**config.mk**
```make
export PLATFORM = ihp-sg13g2
export DESIGN_NAME = mult_div_n
export DESIGN_NICKNAME = d
export VERILOG_FILES = /design/src/rtl/mult_div_pkg.sv /design/src/rtl/md_step.sv /design/src/rtl/mult_div_n.sv
export SDC_FILE = /design/constraint.sdc
export NUM_CORES = 1
export LEC_CHECK = 0
export BUFFER_PORTS_ARGS = -buffer_cell sg13g2_buf_1
export CAP_MARGIN = 20
export CORE_ASPECT_RATIO = 0.8
export CORE_MARGIN = 25
export CORE_UTILIZATION = 33
export CTS_CLUSTER_DIAMETER = 60
export CTS_CLUSTER_SIZE = 4
export DETAILED_ROUTE_END_ITERATION = 12
export HOLD_SLACK_MARGIN = 0.12
export MAX_ROUTING_LAYER = Metal4
export PLACE_DENSITY_LB_ADDON = 0.2
export SETUP_SLACK_MARGIN = 0.5
export SYNTH_ARGS = -nofsm -noshare
export SYNTH_HDL_FRONTEND = slang
export SYNTH_HIERARCHICAL = 1
export SYNTH_SLANG_ARGS = --single-unit
```
**constraint.sdc**
```tcl
create_clock -name clk -period 6.1 [get_ports clk]
set_input_delay 0.61 -clock clk [delete_from_list [all_inputs] [get_ports clk]]
set_output_delay 0.61 -clock clk [all_outputs]
set_load 0.05 [all_outputs]
```
**src/rtl/mult_div_pkg.sv**
```systemverilog
// Shared encodings for the multicycle multiply/divide unit.
package mult_div_pkg;

   typedef enum logic [1:0] {
      OP_MULT  = 2'b00,
      OP_MULTU = 2'b01,
      OP_DIV   = 2'b10,
      OP_DIVU  = 2'b11
   } op_t;

   typedef enum logic [1:0] {
      ST_IDLE = 2'b00,
      ST_RUN  = 2'b01,
      ST_FIX  = 2'b10,
      ST_DONE = 2'b11
   } state_t;

   function automatic logic is_div(input logic [1:0] op);
      return op[1];
   endfunction

   function automatic logic is_signed_op(input logic [1:0] op);
      return ~op[0];
   endfunction

endpackage

```
**src/rtl/md_step.sv**
```systemverilog
// One iteration of the shared datapath: shift-add for multiply, restoring shift-subtract for divide.
module md_step
   import mult_div_pkg::*;
#(
   parameter int WIDTH = 32
) (
   input  logic [1:0]         mode,
   input  logic [2*WIDTH-1:0] part,
   input  logic [WIDTH-1:0]   operand,
   output logic [2*WIDTH-1:0] next_part,
   output logic               q_bit
);

   logic [WIDTH:0] sum;
   logic [WIDTH:0] trial;
   logic [WIDTH:0] diff;

   always_comb begin
      sum       = {1'b0, part[2*WIDTH-1:WIDTH]} + {1'b0, operand};
      trial     = {part[2*WIDTH-1:WIDTH], part[WIDTH-1]};
      diff      = trial - {1'b0, operand};
      q_bit     = 1'b0;
      next_part = part;
      if (is_div(mode)) begin
         // diff[WIDTH] is the borrow: set exactly when the trial subtraction goes negative
         q_bit = ~diff[WIDTH];
         if (q_bit)
            next_part = {diff[WIDTH-1:0], part[WIDTH-2:0], 1'b0};
         else
            next_part = {trial[WIDTH-1:0], part[WIDTH-2:0], 1'b0};
      end else if (part[0]) begin
         next_part = {sum, part[WIDTH-1:1]};
      end else begin
         next_part = {1'b0, part[2*WIDTH-1:1]};
      end
   end

endmodule

```
**src/rtl/mult_div_n.sv**
```systemverilog
// Multicycle signed/unsigned multiply/divide unit owning the HI/LO result registers.
module mult_div_n
   import mult_div_pkg::*;
#(
   parameter int WIDTH = 32,
   parameter int CNT_W = $clog2(WIDTH) + 1
) (
   input  logic             clk,
   input  logic             reset,
   input  logic             start,
   input  logic [1:0]       op,
   input  logic [WIDTH-1:0] a,
   input  logic [WIDTH-1:0] b,
   output logic             busy,
   output logic             done,
   output logic             div_zero,
   output logic [WIDTH-1:0] hi,
   output logic [WIDTH-1:0] lo
);

   state_t               state;
   logic [1:0]           op_r;
   logic [2*WIDTH-1:0]   acc;
   logic [WIDTH-1:0]     mag_b;
   logic                 neg_lo;
   logic                 neg_hi;
   logic [CNT_W-1:0]     cnt;
   logic [2*WIDTH-1:0]   step_part;
   logic                 q_bit;
   logic                 sgn_a;
   logic                 sgn_b;

   function automatic logic [WIDTH-1:0] cond_neg(input logic [WIDTH-1:0] v, input logic neg);
      return neg ? (~v + 1'b1) : v;
   endfunction

   function automatic logic [2*WIDTH-1:0] cond_neg2(input logic [2*WIDTH-1:0] v, input logic neg);
      return neg ? (~v + 1'b1) : v;
   endfunction

   assign sgn_a = is_signed_op(op) & a[WIDTH-1];
   assign sgn_b = is_signed_op(op) & b[WIDTH-1];

   md_step #(.WIDTH(WIDTH)) u_step (
      .mode      (op_r),
      .part      (acc),
      .operand   (mag_b),
      .next_part (step_part),
      .q_bit     (q_bit)
   );

   always_ff @(posedge clk or negedge reset) begin
      if (!reset) begin
         state    <= ST_IDLE;
         op_r     <= OP_MULT;
         acc      <= '0;
         mag_b    <= '0;
         neg_lo   <= 1'b0;
         neg_hi   <= 1'b0;
         cnt      <= '0;
         hi       <= '0;
         lo       <= '0;
         busy     <= 1'b0;
         done     <= 1'b0;
         div_zero <= 1'b0;
      end else begin
         case (state)
            ST_IDLE: begin
               if (start) begin
                  busy <= 1'b1;
                  op_r <= op;
                  if (is_div(op) && (b == '0)) begin
                     state    <= ST_DONE;
                     done     <= 1'b1;
                     div_zero <= 1'b1;
                  end else begin
                     state  <= ST_RUN;
                     cnt    <= CNT_W'(WIDTH);
                     acc    <= {{WIDTH{1'b0}}, cond_neg(a, sgn_a)};
                     mag_b  <= cond_neg(b, sgn_b);
                     neg_lo <= sgn_a ^ sgn_b;
                     // remainder follows the dividend; a product negates as a whole
                     neg_hi <= is_div(op) ? sgn_a : (sgn_a ^ sgn_b);
                  end
               end
            end
            ST_RUN: begin
               acc <= {step_part[2*WIDTH-1:1], step_part[0] | q_bit};
               cnt <= cnt - 1'b1;
               if (cnt == CNT_W'(1))
                  state <= ST_FIX;
            end
            ST_FIX: begin
               if (is_div(op_r)) begin
                  lo <= cond_neg(acc[WIDTH-1:0], neg_lo);
                  hi <= cond_neg(acc[2*WIDTH-1:WIDTH], neg_hi);
               end else begin
                  {hi, lo} <= cond_neg2(acc, neg_lo);
               end
               state    <= ST_DONE;
               done     <= 1'b1;
               div_zero <= 1'b0;
            end
            ST_DONE: begin
               state    <= ST_IDLE;
               busy     <= 1'b0;
               done     <= 1'b0;
               div_zero <= 1'b0;
            end
            default: state <= ST_IDLE;
         endcase
      end
   end

endmodule

```
**ihp-sg13g2_excerpts/config.mk**
```make
# Some lines of ihp-sg13g2/config.mk
# A value set with ?= is a default, which the design's own settings replace.
export DONT_USE_CELLS += \
sg13g2_lgcp_1 \
sg13g2_sighold \
sg13g2_slgcp_1 \
sg13g2_dfrbp_2
export CORE_MARGIN ?= 17.5
export PLACE_DENSITY ?= 0.65
export MIN_ROUTING_LAYER    ?= Metal2
export MAX_ROUTING_LAYER    ?= Metal5
```
**ihp-sg13g2_excerpts/tech.lef**
```lef
# Some lines of ihp-sg13g2/lef/sg13g2_tech.lef
LAYER Metal1
  TYPE ROUTING ;
  DIRECTION HORIZONTAL ;
  PITCH 0.42 ;
  WIDTH 0.16 ;
END Metal1
LAYER Metal2
  TYPE ROUTING ;
  DIRECTION VERTICAL ;
  PITCH 0.48 ;
  WIDTH 0.20 ;
END Metal2
LAYER Metal3
  TYPE ROUTING ;
  DIRECTION HORIZONTAL ;
  PITCH 0.42 ;
  WIDTH 0.20 ;
END Metal3
LAYER Metal4
  TYPE ROUTING ;
  DIRECTION VERTICAL ;
  PITCH 0.48 ;
  WIDTH 0.20 ;
END Metal4
LAYER Metal5
  TYPE ROUTING ;
  DIRECTION HORIZONTAL ;
  PITCH 0.42 ;
  WIDTH 0.20 ;
END Metal5
# Some lines of ihp-sg13g2/lef/sg13g2_stdcell.lef
SITE CoreSite
  CLASS CORE ;
  SIZE 0.48 BY 3.78 ;
END CoreSite
```
**ihp-sg13g2_excerpts/setRC.tcl**
```tcl
# Some lines of ihp-sg13g2/setRC.tcl
# kohm/um and pF/um, for estimates until the routed wires are extracted.
set_layer_rc -layer Metal2 -resistance 2.53519E-03 -capacitance 1.69121E-04
set_layer_rc -layer Metal3 -resistance 1.54329E-03 -capacitance 1.82832E-04
set_layer_rc -layer Metal4 -resistance 6.31424E-04 -capacitance 1.66454E-04
set_layer_rc -layer Metal5 -resistance 6.84051E-04 -capacitance 8.57431E-05
set_wire_rc -signal -resistance 2.07259E-03 -capacitance 1.73072E-04
set_wire_rc -clock -resistance 2.48603E-03 -capacitance 1.44812E-04
```
**ihp-sg13g2_excerpts/cells.lib**
```liberty
/* An excerpt, not the whole library; the values are those that the flow read. It holds, for a
   selection of cell families, the type with the most total area after synthesis (run 1). Some cells
   of the worst setup path after layout (run 1) are included. Delay tables are given for some arcs
   of that path. Where several tables fit an arc's edges, the slowest sets its delay; tables that
   set no delay on this path are left out. The other tables are samples, cut to their first index
   points. Everything else is left out. */
/* ihp-sg13g2/lib/sg13g2_stdcell_typ_1p20V_25C.lib */
library (sg13g2_stdcell_typ_1p20V_25C) {
  delay_model : table_lookup;
  capacitive_load_unit (1,pf);
  leakage_power_unit : "1pW";
  time_unit : "1ns";
  voltage_unit : "1V";
  nom_temperature : 25;
  nom_voltage : 1.2;
  operating_conditions (sg13g2_stdcell_typ_1p20V_25C) {
    process : 1;
    temperature : 25;
    voltage : 1.2;
  }
  lu_table_template (TIMING_DELAY_7x7ds1) {
    variable_1 : input_net_transition;
    variable_2 : total_output_net_capacitance;
  }
  power_lut_template (passive_POWER_7x1ds1) {
    variable_1 : input_transition_time;
  }
  cell (sg13g2_a22oi_1) {
    area : 10.8486;
    pin (Y) {
      direction : "output";
      function : "!((A1*A2)+(B1*B2))";
      timing () {
        related_pin : "B1";
        timing_sense : negative_unate;
        timing_type : combinational;
        when : "(A1 * !A2)";
        cell_rise (TIMING_DELAY_7x7ds1) {
          index_1 ("0.0186, 0.0966, 0.174, 0.3294, 0.6408, 1.263, 2.5074");
          index_2 ("0.001, 0.0234, 0.039, 0.0648, 0.108, 0.18, 0.3");
          values ( \
            "0.0570122, 0.189285, 0.279486, 0.428416, 0.677611, 1.09264, 1.78424", \
            "0.0875936, 0.225227, 0.315707, 0.46484, 0.714441, 1.12967, 1.82213", \
            "0.108453, 0.259634, 0.350844, 0.499918, 0.749359, 1.16515, 1.85599", \
            "0.1374, 0.321113, 0.41991, 0.572738, 0.822456, 1.23777, 1.92887", \
            "0.176961, 0.416226, 0.535882, 0.70812, 0.969771, 1.38781, 2.07851", \
            "0.227735, 0.547114, 0.701041, 0.916426, 1.22169, 1.67299, 2.37297", \
            "0.292571, 0.718108, 0.926576, 1.20906, 1.60081, 2.14383, 2.92616" \
          );
        }
      }
    }
    pin (A1) {
      direction : "input";
      capacitance : 0.00310361;
    }
    pin (A2) {
      direction : "input";
      capacitance : 0.00309569;
    }
    pin (B1) {
      direction : "input";
      capacitance : 0.00303787;
    }
    pin (B2) {
      direction : "input";
      capacitance : 0.00301539;
    }
  }
  cell (sg13g2_dfrbpq_1) {
    area : 48.9888;
    cell_leakage_power : 510.516;
    pin (Q) {
      direction : "output";
      function : "IQ";
      timing () {
        related_pin : "CLK";
        timing_sense : non_unate;
        timing_type : rising_edge;
        cell_fall (TIMING_DELAY_7x7ds1) {
          index_1 ("0.0186, 0.0966, 0.174, 0.3294, 0.6408, 1.263, 2.5074");
          index_2 ("0.001, 0.0234, 0.039, 0.0648, 0.108, 0.18, 0.3");
          values ( \
            "0.154285, 0.209118, 0.243731, 0.300859, 0.396453, 0.555453, 0.820278", \
            "0.191894, 0.246853, 0.281603, 0.338701, 0.434144, 0.593605, 0.857955", \
            "0.217177, 0.272107, 0.306819, 0.363899, 0.459339, 0.618299, 0.883161", \
            "0.253708, 0.308658, 0.343414, 0.400468, 0.495945, 0.654813, 0.919667", \
            "0.304544, 0.359502, 0.394272, 0.451322, 0.546755, 0.705678, 0.97054", \
            "0.373717, 0.428682, 0.463415, 0.520528, 0.615938, 0.774976, 1.03977", \
            "0.460282, 0.51517, 0.549932, 0.607023, 0.702482, 0.861511, 1.12629" \
          );
        }
      }
    }
    pin (CLK) {
      direction : "input";
      capacitance : 0.00276968;
      internal_power () {
        rise_power (passive_POWER_7x1ds1) {
          index_1 ("0.0186, 0.0966");
          values ( \
            "0.0110468, 0.0106605" \
          );
        }
      }
    }
    pin (D) {
      direction : "input";
      capacitance : 0.00141962;
    }
    pin (RESET_B) {
      direction : "input";
      capacitance : 0.00508666;
    }
    ff (IQ,IQN) {
      clear : "RESET_B'";
      clocked_on : "CLK";
      next_state : "D";
    }
  }
  cell (sg13g2_mux2_1) {
    area : 18.144;
    cell_leakage_power : 246.339;
    pin (X) {
      direction : "output";
      function : "(!S*A0)+(S*A1)";
    }
    pin (A0) {
      direction : "input";
      capacitance : 0.00278055;
    }
    pin (A1) {
      direction : "input";
      capacitance : 0.00288461;
    }
    pin (S) {
      direction : "input";
      capacitance : 0.00505031;
    }
  }
  cell (sg13g2_nand2_1) {
    area : 7.2576;
    cell_leakage_power : 81.2456;
    pin (Y) {
      direction : "output";
      function : "!(A*B)";
    }
    pin (A) {
      direction : "input";
      capacitance : 0.00288593;
    }
    pin (B) {
      direction : "input";
      capacitance : 0.00297812;
    }
  }
  cell (sg13g2_nor4_2) {
    area : 21.7728;
    pin (Y) {
      direction : "output";
      function : "!(A+B+C+D)";
      timing () {
        related_pin : "B";
        timing_sense : negative_unate;
        timing_type : combinational;
        cell_rise (TIMING_DELAY_7x7ds1) {
          index_1 ("0.0186, 0.0966, 0.174, 0.3294, 0.6408, 1.263, 2.5074");
          index_2 ("0.001, 0.0468, 0.078, 0.1296, 0.216, 0.36, 0.6");
          values ( \
            "0.106402, 0.381209, 0.565723, 0.870422, 1.38039, 2.23012, 3.64633", \
            "0.131772, 0.407908, 0.592791, 0.898184, 1.40872, 2.25888, 3.6756", \
            "0.148284, 0.429142, 0.614416, 0.91995, 1.43094, 2.28123, 3.69725", \
            "0.171035, 0.469407, 0.655678, 0.961455, 1.47611, 2.32276, 3.73989", \
            "0.198486, 0.541047, 0.735455, 1.04524, 1.55715, 2.40812, 3.82583", \
            "0.229612, 0.652975, 0.869757, 1.19948, 1.724, 2.5772, 3.99471", \
            "0.283305, 0.82364, 1.08197, 1.45514, 2.02385, 2.90841, 4.33699" \
          );
        }
      }
    }
    pin (A) {
      direction : "input";
      capacitance : 0.00575888;
    }
    pin (B) {
      direction : "input";
      capacitance : 0.00571716;
    }
    pin (C) {
      direction : "input";
      capacitance : 0.00567206;
    }
    pin (D) {
      direction : "input";
      capacitance : 0.00553397;
    }
  }
  cell (sg13g2_o21ai_1) {
    area : 9.072;
    cell_leakage_power : 126.64;
    pin (Y) {
      direction : "output";
      function : "!((A1+A2)*B1)";
    }
    pin (A1) {
      direction : "input";
      capacitance : 0.00337155;
    }
    pin (A2) {
      direction : "input";
      capacitance : 0.0033406;
    }
    pin (B1) {
      direction : "input";
      capacitance : 0.00320963;
    }
  }
  cell (sg13g2_xnor2_1) {
    area : 14.5152;
    cell_leakage_power : 194.767;
    pin (Y) {
      direction : "output";
      function : "!(A^B)";
    }
    pin (A) {
      direction : "input";
      capacitance : 0.00562179;
    }
    pin (B) {
      direction : "input";
      capacitance : 0.00508831;
    }
  }
}
```
## The excerpt's cells in the synthesized netlist (run 1)

Instances and area:

| library cell | number | total area (µm²) |
|---|---|---|
| dfrbpq_1 | 175 | 8573.0 |
| o21ai_1 | 226 | 2050.3 |
| xnor2_1 | 127 | 1843.4 |
| nand2_1 | 240 | 1741.8 |
| mux2_1 | 90 | 1633.0 |
| a22oi_1 | 36 | 390.5 |
| nor4_2 | 9 | 196.0 |
| other types (30) | 1064 | 10773.9 |
| total | 1967 | 27201.9 |

## Slew, load and delay along the final worst setup path (run 1)

Extracted parasitics: loads include the wires, and delays are computed at the effective capacitance, not at the whole load.

| launch | value |
|---|---|
| path type | reg2reg |
| launch clock arrival | 0.2955 ns |

Arc by arc:

| library cell | arc | edges | input wire delay (ns) | input slew (ns) | load (pF) | cell delay (ns) | arrival at the output (ns) |
|---|---|---|---|---|---|---|---|
| dfrbpq_1 | CLK to Q | rise to fall | 0.0000 | 0.0221 | 0.0210 | 0.2047 | 0.5001 |
| buf_1 | A to X | fall to fall | 0.0001 | 0.0719 | 0.0380 | 0.1629 | 0.6631 |
| nor2b_1 | B_N to Y | fall to fall | 0.0020 | 0.1234 | 0.0069 | 0.1141 | 0.7792 |
| nor4_2 | B to Y | fall to rise | 0.0001 | 0.0526 | 0.0044 | 0.1377 | 0.9170 |
| nand3b_1 | C to Y | rise to fall | 0.0000 | 0.1017 | 0.0212 | 0.2145 | 1.1315 |
| a21o_1 | A1 to X | fall to fall | 0.0003 | 0.1969 | 0.0226 | 0.2099 | 1.3418 |
| a22oi_1 | B1 to Y | fall to rise | 0.0008 | 0.0871 | 0.0177 | 0.1860 | 1.5286 |
| nand4_1 | C to Y | rise to fall | 0.0002 | 0.1829 | 0.0222 | 0.3055 | 1.8344 |
| nand3_1 | A to Y | fall to rise | 0.0007 | 0.2913 | 0.0120 | 0.1386 | 1.9737 |
| nand3_1 | B to Y | rise to fall | 0.0001 | 0.1109 | 0.0079 | 0.1276 | 2.1014 |
| a21oi_2 | A2 to Y | fall to rise | 0.0001 | 0.1087 | 0.0070 | 0.0996 | 2.2012 |
| xor2_1 | B to X | rise to rise | 0.0001 | 0.0611 | 0.0218 | 0.2119 | 2.4131 |
| buf_1 | A to X | rise to rise | 0.0001 | 0.2062 | 0.0323 | 0.2019 | 2.6151 |
| buf_1 | A to X | rise to rise | 0.0006 | 0.1380 | 0.0224 | 0.1576 | 2.7732 |
| buf_1 | A to X | rise to rise | 0.0003 | 0.0992 | 0.0258 | 0.1566 | 2.9301 |
| buf_1 | A to X | rise to rise | 0.0004 | 0.1116 | 0.0320 | 0.1774 | 3.1079 |
| nand2_1 | A to Y | rise to fall | 0.0003 | 0.1364 | 0.0044 | 0.0786 | 3.1868 |
| a221oi_1 | B1 to Y | fall to rise | 0.0000 | 0.0566 | 0.0060 | 0.1538 | 3.3406 |
| nand2_1 | A to Y | rise to fall | 0.0001 | 0.1419 | 0.0053 | 0.0844 | 3.4251 |
| o21ai_1 | B1 to Y | fall to rise | 0.0000 | 0.0612 | 0.0016 | 0.0416 | 3.4668 |

| end of the path | value |
|---|---|
| arrival | 3.4668 ns |
| data required time | 6.2742 ns |
| setup slack | 2.8074 ns |

==> results by group, run 1 <==
CTS
  • H-Tree Depth: 5
  • Number of buffers inserted to repair setup after CTS: 0
  • Clock insertion delay at the later pin of the skew report: ~0.30 ns
  • Count of instances resized after the clock tree is built: 0
  • Worst-case clock buffer depth: 3
  • Clock-pin transition on the worst setup and hold timing paths: 0.02 ns
  • TritonCTS sink count: around 170
  • Number of buffers inserted for hold repair after clock tree synthesis: 0
  • TritonCTS clock tree: done
  • Inserted Clock Buffers: 49
  • Clock root buffer: sg13g2_buf_16

Cells and area
  • Final net count: about 2300
  • Antenna fix cells: 0
  • Combined flip-flop and latch cell area: about 0.0085 mm2
  • Ratio of cells with drive above 1 in the final layout: 3.14%
  • Final non-filler cell area: between 0.02 and 0.03 mm2
  • Non-filler cells in the finished layout: 2200
  • Synth-to-Final Area Change: 10.5%
  • Filler cells: ~5300
  • Final core utilization: 37.0%
  • Area taken by multi-input logic gates: 0.0161 mm2

Floorplanning
  • Number of tapcells: 0
  • Die area: 0.114 mm2
  • Number of I/O pins: 136
  • Area of the core region: between 0.08 and 0.09 mm2
  • Number of rows created at floorplan: between 60 and 70
  • Chip Height: 306 um
  • Initial Util: 33.5%
  • Die Span X: 371 um

Route
  • Vias per cell: 6.42
  • Number of nets still failing antenna checks after routing: 0
  • Final WL: roughly 68000 um
  • Vias: 14124
  • DRC marker count from the first detailed-route iteration: ~600
  • DR DRC count: 0
  • First-pass detailed-route iteration total: 4
  • Routed len/inst: 30.8 um

Hold path
  • Worst Hold Path EP: lo[4]
  • Worst min-delay path class: reg2reg
  • Hold Startpoint: lo[4]
  • Hold depth: 2

Global route
  • Overall track demand over capacity in global routing: a little over a tenth
  • Initial antenna violation count: 0
  • Vias in the first global route: 14866
  • Remaining global-route overflow: 0
  • Wire length of the first global-routing pass: 102000 um
  • Pin count of the biggest net entering global routing: 17

Critical path
  • Type of the worst setup path: reg2reg
  • Reg2reg start: acc[34]
  • Highest-delay cell along the critical path: sg13g2_nand4_1
  • Worst reg-to-reg path cell count: 19
  • Register-to-register setup slack: 2.81 ns
  • Critical path peak fanout: 8
  • Data required time at the worst endpoint: about 6.3 ns
  • Cells along the critical path: buf_1, nor2b_1, nor4_2, nand3b_1, a21o_1, a22oi_1, nand4_1, nand3_1, nand3_1, a21oi_2, xor2_1, buf_1, buf_1, buf_1, buf_1, nand2_1, a221oi_1, nand2_1, o21ai_1
  • Most numerous cell on the critical path: sg13g2_buf_1
  • Slowest stage delay, CP: 0.31 ns
  • Element type at the critical path end: flop
  • Crit path DAT: 3.47 ns
  • Reg2Reg Capture Point: acc[54]
  • Launching element type of the critical path: flop

Placed design
  • Inst Count DP: roughly 2100
  • Final weighted congestion in routability-driven placement: 0.627
  • Post-detail-place hpwl: 57000 um
  • Port bufs: 135
  • Post-Place Cell Area: 0.0277 mm2

STA
  • Smallest hold slack: about 0.28 ns
  • Worst slew margin relative to its limit: around three quarters
  • Pins Over Slew Limit: 0
  • Highest clock rate: around 0.30 GHz
  • Time the worst path needs with I/O delays and setup: 3.29 ns
  • Number of max-fanout violations in the final report: 1
  • Period utilisation layout: 54.0%
  • Total Neg Setup Slack: 0 ns
  • Final Setup Violations: 0
  • RSZ-0062 raised after global routing: no
  • Worst-margin pin slew: 0.652 ns
  • Hold Vio Cnt, Final: 0
  • Final clock skew: between 0.01 and 0.015 ns

Logic synthesis
  • Count of yosys warnings during synthesis: 4
  • Cell area after synthesis: ~0.027 mm2
  • Instance count of the mapped netlist: just under 2000
  • Net count after synthesis: ~2000
  • Average instance area after synthesis: roughly 14 um2

Pwr
  • Maximum resistive drop on vdd: 7520 uV
  • Leak pwr: ~3300 nW
  • Total power divided by cell area: 294 mW/mm2

Outcome
  • Violations in the final reports: fanout limit
  • Status: finished with violations

Job
  • Total of max-cap violations: 0
report_power, final:
group	internal [mW]	total, mW	switching [mW]
combinational	1.73	4.48	2.75
clock	1.17	1.63	0.455
sequential	2.28	2.72	0.442
worst max-delay path: cells and delay by family (launching register included):
| family | cells | cell delay [ns] |
|---|---|---|
| AO/OA/AOI/OAI | 5 | 0.69 |
| XOR/XNOR | 1 | 0.21 |
| flip-flops | 1 | 0.20 |
| buffers and inverters | 5 | 0.86 |
| AND/OR/NAND/NOR | 8 | 1.20 |
registers in the layout, summed over array words and instances (netlist names):
| signal | cells |
|---|---|
| div_zero | 1 |
| hi | 32 |
| neg_lo | 1 |
| cnt | 6 |
| neg_hi | 1 |
| state | 2 |
| done | 1 |
| acc | 64 |
| mag_b | 32 |
| busy | 1 |
| op_r | 1 |
| lo | 32 |
per-stage QoR:
| step | setup slack (ns) | power, mW |
|---|---|---|
| floorplan | 3.93 | 6.21 |
| global placement | 2.96 | 7.15 |
| detailed placement | 2.87 | 7.18 |
| CTS | 2.86 | 8.82 |
| global route | 2.50 | 9.45 |
| finish | 2.81 | 8.83 |
routing by layer:
metal   routed length [um]  part of all wire (%)  track usage (%)  vias up
Metal1                   -                     -                -     7378
Metal2               28700                    42             14.6     6560
Metal3               38200                    56             15.8      186
Metal4                 817                   1.2           0.0373        0
Metal5                   0                     0                -        -
cell type report:
cell class / count / share of cell area, %
sequential: 174 / 28.4
timing repair buffer: 346 / 8.38
clock inverter: 14 / 0.254
clock buffer: 49 / 7.41
inverter: 95 / 1.73
multi-input combinational: 1522 / 53.8
placed cells by master, fill, tap and decap left out, drive strengths merged:
cell type  instances
a21o              29
a21oi            105
a221oi            50
a22oi             36
and2              23
and3               8
and4              37
buf              395
dfrbpq           174
inv              109
mux2              89
nand2            241
nand2b            44
nand3             41
nand3b            10
nand4             33
nor2             160
nor2b             27
nor3              63
nor4              34
o21ai            226
or2               31
or3               14
or4               21
xnor2            127
xor2              73
worst max-delay path by stage:
stage               startpoint       to  slack [ns]  cells after the start
global placement       acc[34]  acc[51]        2.96                     19
finish                 acc[34]  acc[54]        2.81                     19
CTS                    acc[51]  acc[51]        2.86                     19
detailed placement     acc[34]  acc[51]        2.87                     19
floorplan              acc[34]  acc[41]        3.93                     18
global route           acc[51]  acc[54]        2.50                     19
Power figures use the tool's default switching activity.
==> run 2: changes to the inputs <==
--- a/config.mk
+++ b/config.mk
@@ -5,6 +5,7 @@
 export SDC_FILE = /design/constraint.sdc
 export NUM_CORES = 1
 export LEC_CHECK = 0
+export ABC_AREA = 1
 export BUFFER_PORTS_ARGS = -buffer_cell sg13g2_buf_1
 export CAP_MARGIN = 20
 export CORE_ASPECT_RATIO = 0.8
==> constraint.sdc (replaced) <==
create_clock -name clk -period 3.17 [get_ports clk]
set_input_delay 0.317 -clock clk [delete_from_list [all_inputs] [get_ports clk]]
set_output_delay 0.317 -clock clk [all_outputs]
set_load 0.05 [all_outputs]
==> results by group, run 2 <==
Outcome
  • Status: finished with violations
  • Violations in the final reports: fanout limit, setup timing

Cells and area
  • Synth-to-Final Area Change: 24.8%
  • Ratio of cells with drive above 1 in the final layout: 11.3%
  • Final core utilization: between 40 and 50%
  • Non-filler cells in the finished layout: 2680
  • Final net count: 2736
  • Commonest non-fill, non-tap cells in the layout: sg13g2_buf_1 (511), sg13g2_nand2_1 (463), sg13g2_inv_1 (249)
  • Most frequent standard cell in the layout excluding fill and tap cells: sg13g2_buf_1
  • Antenna fix cells: 0
  • Most flop-heavy register: acc
  • Final non-filler cell area: 0.0323 mm2
  • Flip-flop count of the largest register after layout: 64

Floorplanning
  • Initial Util: 33.7%
  • Die Span X: 363 um
  • Die area: 0.109 mm2
  • Area of the core region: 0.0768 mm2
  • Number of tapcells: 0
  • Number of I/O pins: 136
  • Number of rows created at floorplan: 65
  • Chip Height: 301 um

Hold path
  • Worst min-delay path class: in2reg
  • Hold depth: 3

Critical path
  • Critical path's top delay family: buffers and inverters
  • Most numerous cell on the critical path: sg13g2_buf_1
  • Worst reg-to-reg path cell count: 48
  • Type of the worst setup path: reg2reg
  • Critical path peak fanout: 5
  • Slowest stage delay, CP: 0.21 ns
  • Element type at the critical path end: flop
  • WP depth: 48
  • Crit path DAT: 3.76 ns
  • Highest-delay cell along the critical path: sg13g2_dfrbpq_2
  • Data required time at the worst endpoint: between 3 and 4 ns
  • Launching element type of the critical path: flop
  • Worst path buffer plus inverter count: 40

CTS
  • Inserted Clock Buffers: 49
  • Number of buffers inserted for hold repair after clock tree synthesis: 0
  • Clock insertion delay at the later pin of the skew report: 0.31 ns
  • H-Tree Depth: 5
  • Worst-case clock buffer depth: 3
  • Clock-pin transition on the worst setup and hold timing paths: 0.02 ns
  • TritonCTS clock tree: done
  • Clock root buffer: sg13g2_buf_16
  • TritonCTS sink count: 174

Route
  • Routed len/inst: between 20 and 30 um
  • Total Metal4 wirelength after detailed routing: 1940 um
  • First-pass detailed-route iteration total: 5
  • Number of nets still failing antenna checks after routing: 0
  • DR DRC count: 0
  • Length of routed Metal3 wiring: 35100 um
  • Vias per cell: 5.73
  • Total routed wire length on the Metal2 layer: ~32000 um
  • Vias: 15365
  • DRC marker count from the first detailed-route iteration: 768
  • Final WL: between 60000 and 70000 um

STA
  • Hold Vio Cnt, Final: 0
  • Time the worst path needs with I/O delays and setup: 3.60 ns
  • Worst slew margin relative to its limit: 76.1%
  • Pins Over Slew Limit: 0
  • Highest clock rate: 0.278 GHz
  • RSZ-0062 raised after global routing: yes
  • Worst-case setup margin in the final layout: -0.427 ns
  • Final clock skew: 0.0290 ns
  • Final Setup Violations: 23
  • Period utilisation layout: 113%
  • Number of max-fanout violations in the final report: 1
  • Worst-margin pin slew: between 0.5 and 0.6 ns

Global route
  • Wire length of the first global-routing pass: 102000 um
  • Overall track demand over capacity in global routing: 11.0%
  • Initial antenna violation count: 0
  • Pin count of the biggest net entering global routing: 17
  • Remaining global-route overflow: 0
  • Vias in the first global route: 15299

Logic synthesis
  • Net count after synthesis: 2203
  • Cell area after synthesis: between 0.02 and 0.03 mm2
  • Instance count of the mapped netlist: 2134
  • Average instance area after synthesis: 12.1 um2
  • Count of yosys warnings during synthesis: 4

Placed design
  • Post-Place Cell Area: around 0.027 mm2
  • Final weighted congestion in routability-driven placement: 0.628
  • Inst Count DP: 2407
  • Port bufs: 135
  • Post-detail-place hpwl: between 50000 and 60000 um

Pwr
  • Power, Total: ~6.7 mW
  • Leak pwr: 2940 nW
  • Maximum resistive drop on vdd: 13200 uV
  • Total power divided by cell area: 208 mW/mm2

Job
  • Total of max-cap violations: 0
-- run 2: metal layers --
metal / share of wire, % / global-route usage [%]
Metal5: 0 / -
Metal2: 46 / 16.7
Metal4: 2.8 / 0.233
Metal3: 51 / 15.0
-- run 2: metrics by stage --
stage | setup WS [ns] | hold slack (ns) | setup TNS (ns)
2_1_floorplan | 0.349 | 0.267 | 0
3_3_place_gp | -0.0780 | 0.281 | -0.144
3_5_place_dp | -0.0981 | 0.286 | -0.442
4_1_cts | -0.0551 | 0.206 | -0.179
5_1_grt | -0.635 | 0.206 | -11.69
6_report | -0.427 | 0.227 | -2.58
-- run 2: area by class of cell --
| class | instances | area [um2] |
|---|---|---|
| timing repair buffer | 582 | 5200 |
| clock inverter | 14 | 76.2 |
| clock buffer | 50 | 2230 |
| inverter | 254 | 1460 |
| sequential | 174 | 8540 |
| multi-input combinational | 1606 | 14800 |
| fill | 4961 | 44500 |
-- run 2: worst min-delay path: stages --
cell and delay [ns]:
sg13g2_buf_1 0.07, sg13g2_nand3_1 0.05, sg13g2_o21ai_1 0.04
-- run 2: report_power, final --
group,internal [mW],switching (mW)
Sequential,2.96,0.0719
Combinational,0.212,0.319
Clock,2.26,0.909
Total,5.43,1.30
-- run 2: worst paths after layout --
kind,startpoint,slack (ns),endpoint
setup / recovery,mag_b[2],-0.43,acc[34]
hold / removal,b[31],0.23,mag_b[31]
setup reg to reg,mag_b[2],-0.43,acc[34]
hold reg to reg,hi[20],0.29,hi[20]
max in group asynchronous,reset,2.06,mag_b[19]
min in group asynchronous,reset,0.47,lo[12]
-- run 2: what timing repair did --
action | CTS | global route
endpoints found under the setup margin | 47 | 133
pin swaps | 27 | 48
gates resized for setup | 52 | 109
setup buffers | 110 | 99
==> run 3: changes to the inputs <==
--- a/config.mk
+++ b/config.mk
@@ -17,7 +17,6 @@
 export HOLD_SLACK_MARGIN = 0.12
 export MAX_ROUTING_LAYER = Metal4
 export PLACE_DENSITY_LB_ADDON = 0.2
-export SETUP_SLACK_MARGIN = 0.5
 export SYNTH_ARGS = -nofsm -noshare
 export SYNTH_HDL_FRONTEND = slang
 export SYNTH_HIERARCHICAL = 1
==> constraint.sdc (replaced) <==
create_clock -name clk -period 3.9 [get_ports clk]
set_input_delay 0.39 -clock clk [delete_from_list [all_inputs] [get_ports clk]]
set_output_delay 0.39 -clock clk [all_outputs]
set_load 0.05 [all_outputs]
==> results by group, run 3 (synthesis results as in run 2) <==
Pwr
  • Switch share: a little under a fifth
  • Total power divided by cell area: 186 mW/mm2
  • Proportion of power drawn by flip-flops and latches: 45.8%
  • Internal portion of total power: 4.36 mW
  • Leak pwr: 3100 nW
  • Part of the total power dissipated in combinational logic: 6.7%
  • Power dissipated by switching net loads: slightly above 1 mW
  • Maximum resistive drop on vdd: around 5600 uV
  • Share of power burned in the clock network: between 40% and 50%

Critical path
  • Critical path's top delay family: simple AND/OR/NAND/NOR gates
  • Highest-delay cell along the critical path: sg13g2_dfrbpq_1
  • CP startpoint: acc[31]
  • Type of the worst setup path: reg2reg
  • Launching element type of the critical path: flop
  • Reg2Reg Capture Point: acc[47]
  • Slowest stage delay, CP: 0.26 ns
  • Worst path buffer plus inverter count: 3
  • Element type at the critical path end: flop
  • Destination of the critical timing path: acc[47]
  • Critical path peak fanout: 8
  • Register-to-register setup slack: 0.40 ns
  • Crit path DAT: 3.67 ns
  • Reg2reg start: acc[31]
  • Worst reg-to-reg path cell count: 44
  • WP depth: 44
  • Most numerous cell on the critical path: sg13g2_nand2_1
  • Data required time at the worst endpoint: 4.06 ns

Global route
  • Vias in the first global route: around 15000
  • Initial antenna violation count: 0
  • Pin count of the biggest net entering global routing: 17
  • Remaining global-route overflow: 0
  • Overall track demand over capacity in global routing: 10.6%
  • Wire length of the first global-routing pass: between 90000 and 100000 um

CTS
  • TritonCTS clock tree: done
  • Clock root buffer: sg13g2_buf_16
  • Inserted Clock Buffers: 49
  • Clock-pin transition on the worst setup and hold timing paths: ~0.020 ns
  • Worst-case clock buffer depth: 3
  • Clock insertion delay at the later pin of the skew report: 0.30 ns
  • Count of instances resized after the clock tree is built: 0
  • Number of buffers inserted for hold repair after clock tree synthesis: 0
  • TritonCTS sink count: 174
  • Number of buffers inserted to repair setup after CTS: 0
  • H-Tree Depth: 5

Job
  • Total of max-cap violations: 0

Route
  • Routed len/inst: 26.9 um
  • DRC marker count from the first detailed-route iteration: approximately 700
  • DR DRC count: 0
  • Vias per cell: 5.90
  • Final WL: 64700 um
  • First-pass detailed-route iteration total: 5
  • Vias: 14188
  • Number of nets still failing antenna checks after routing: 0

Cells and area
  • Filler cells: between 5000 and 6000
  • Non-filler cells in the finished layout: 2403
  • Commonest non-fill, non-tap cells in the layout: sg13g2_nand2_1 (508), sg13g2_buf_1 (302), sg13g2_inv_1 (251)
  • Ratio of cells with drive above 1 in the final layout: 6.16%
  • Flip-flop count of the largest register after layout: 64
  • Synth-to-Final Area Change: 11.9%
  • Most frequent standard cell in the layout excluding fill and tap cells: sg13g2_nand2_1
  • Final net count: around 2500
  • Most flop-heavy register: acc
  • Combined flip-flop and latch cell area: roughly 0.0085 mm2
  • Final core utilization: 37.7%
  • Area taken by multi-input logic gates: 0.0145 mm2
  • Final non-filler cell area: 0.0290 mm2
  • Antenna fix cells: 0

Placed design
  • Post-detail-place hpwl: 54000 um
  • Inst Count DP: 2340
  • Port bufs: approximately 140
  • Post-Place Cell Area: 0.0267 mm2
  • Final weighted congestion in routability-driven placement: just over 0.6

Floorplanning
  • Die area: 0.109 mm2
  • Die Span X: 363 um
  • Initial Util: 33.7%
  • Area of the core region: between 0.07 and 0.08 mm2
  • Number of I/O pins: 136
  • Chip Height: 301 um
  • Number of rows created at floorplan: 65
  • Number of tapcells: 0

STA
  • Hold Vio Cnt, Final: 0
  • Period utilisation layout: around nine tenths
  • Worst-margin pin slew: roughly 0.43 ns
  • Worst slew margin relative to its limit: 82.8%
  • Time the worst path needs with I/O delays and setup: 3.50 ns
  • Pins Over Slew Limit: 0
  • Total Neg Setup Slack: 0 ns
  • Highest clock rate: roughly 0.29 GHz
  • Number of max-fanout violations in the final report: 1
  • RSZ-0062 raised after global routing: no
  • Final Setup Violations: 0
  • Final clock skew: about 0.0083 ns

Hold path
  • Worst min-delay path class: reg2reg

Outcome
  • Violations in the final reports: fanout limit
  • Status: finished with violations
run 3: how the worst min path moves through the flow:
| stage | from | endpoint | slack (ns) | cells after the start |
|---|---|---|---|---|
| after floorplan | neg_hi | neg_hi | 0.27 | 2 |
| final | hi[20] | hi[20] | 0.29 | 2 |
| after global placement | hi[19] | hi[19] | 0.28 | 2 |
| after global routing | b[7] | mag_b[7] | 0.29 | 3 |
| after detailed placement | hi[27] | hi[27] | 0.29 | 2 |
| after CTS | b[7] | mag_b[7] | 0.27 | 3 |
run 3: final cells by class:
type                       instances  share of cell area [%]
clock inverter                    14                   0.263
timing repair buffer             306                    7.74
inverter                         254                    4.91
clock buffer                      49                    7.67
multi-input combinational       1606                    50.0
sequential                       174                    29.4
run 3: per-stage QoR:
step / total power, mW / hold slack, ns / setup slack [ns]
after floorplan: 2.70 / 0.267 / 0.984
after global placement: 2.84 / 0.282 / 0.326
after detailed placement: 2.84 / 0.285 / 0.339
after CTS: 5.42 / 0.274 / 0.359
after global routing: 5.56 / 0.287 / 0.0322
final: 5.39 / 0.287 / 0.395
run 3: power groups by stage:
stage                     clock [mW]  sequential (mW)  combinational [mW]
after CTS                       2.58             2.47               0.365
final                           2.56             2.47               0.361
after global placement             0             2.48               0.359
after global routing            2.67             2.47               0.411
after floorplan                    0             2.46               0.242
after detailed placement           0             2.48               0.363
run 3: metal layers:
metal,routed length [um],global-route usage [%]
Metal4,1180,0.0466
Metal2,29100,15.6
Metal5,0,-
Metal3,34400,15.1
run 3: worst register-to-register path: cells and delay by family (launching register included):
| kind | cells | stage delay [ns] |
|---|---|---|
| AO/OA/AOI/OAI | 4 | 0.29 |
| buffers and inverters | 3 | 0.37 |
| flip-flops | 1 | 0.26 |
| AND/OR/NAND/NOR | 37 | 2.47 |
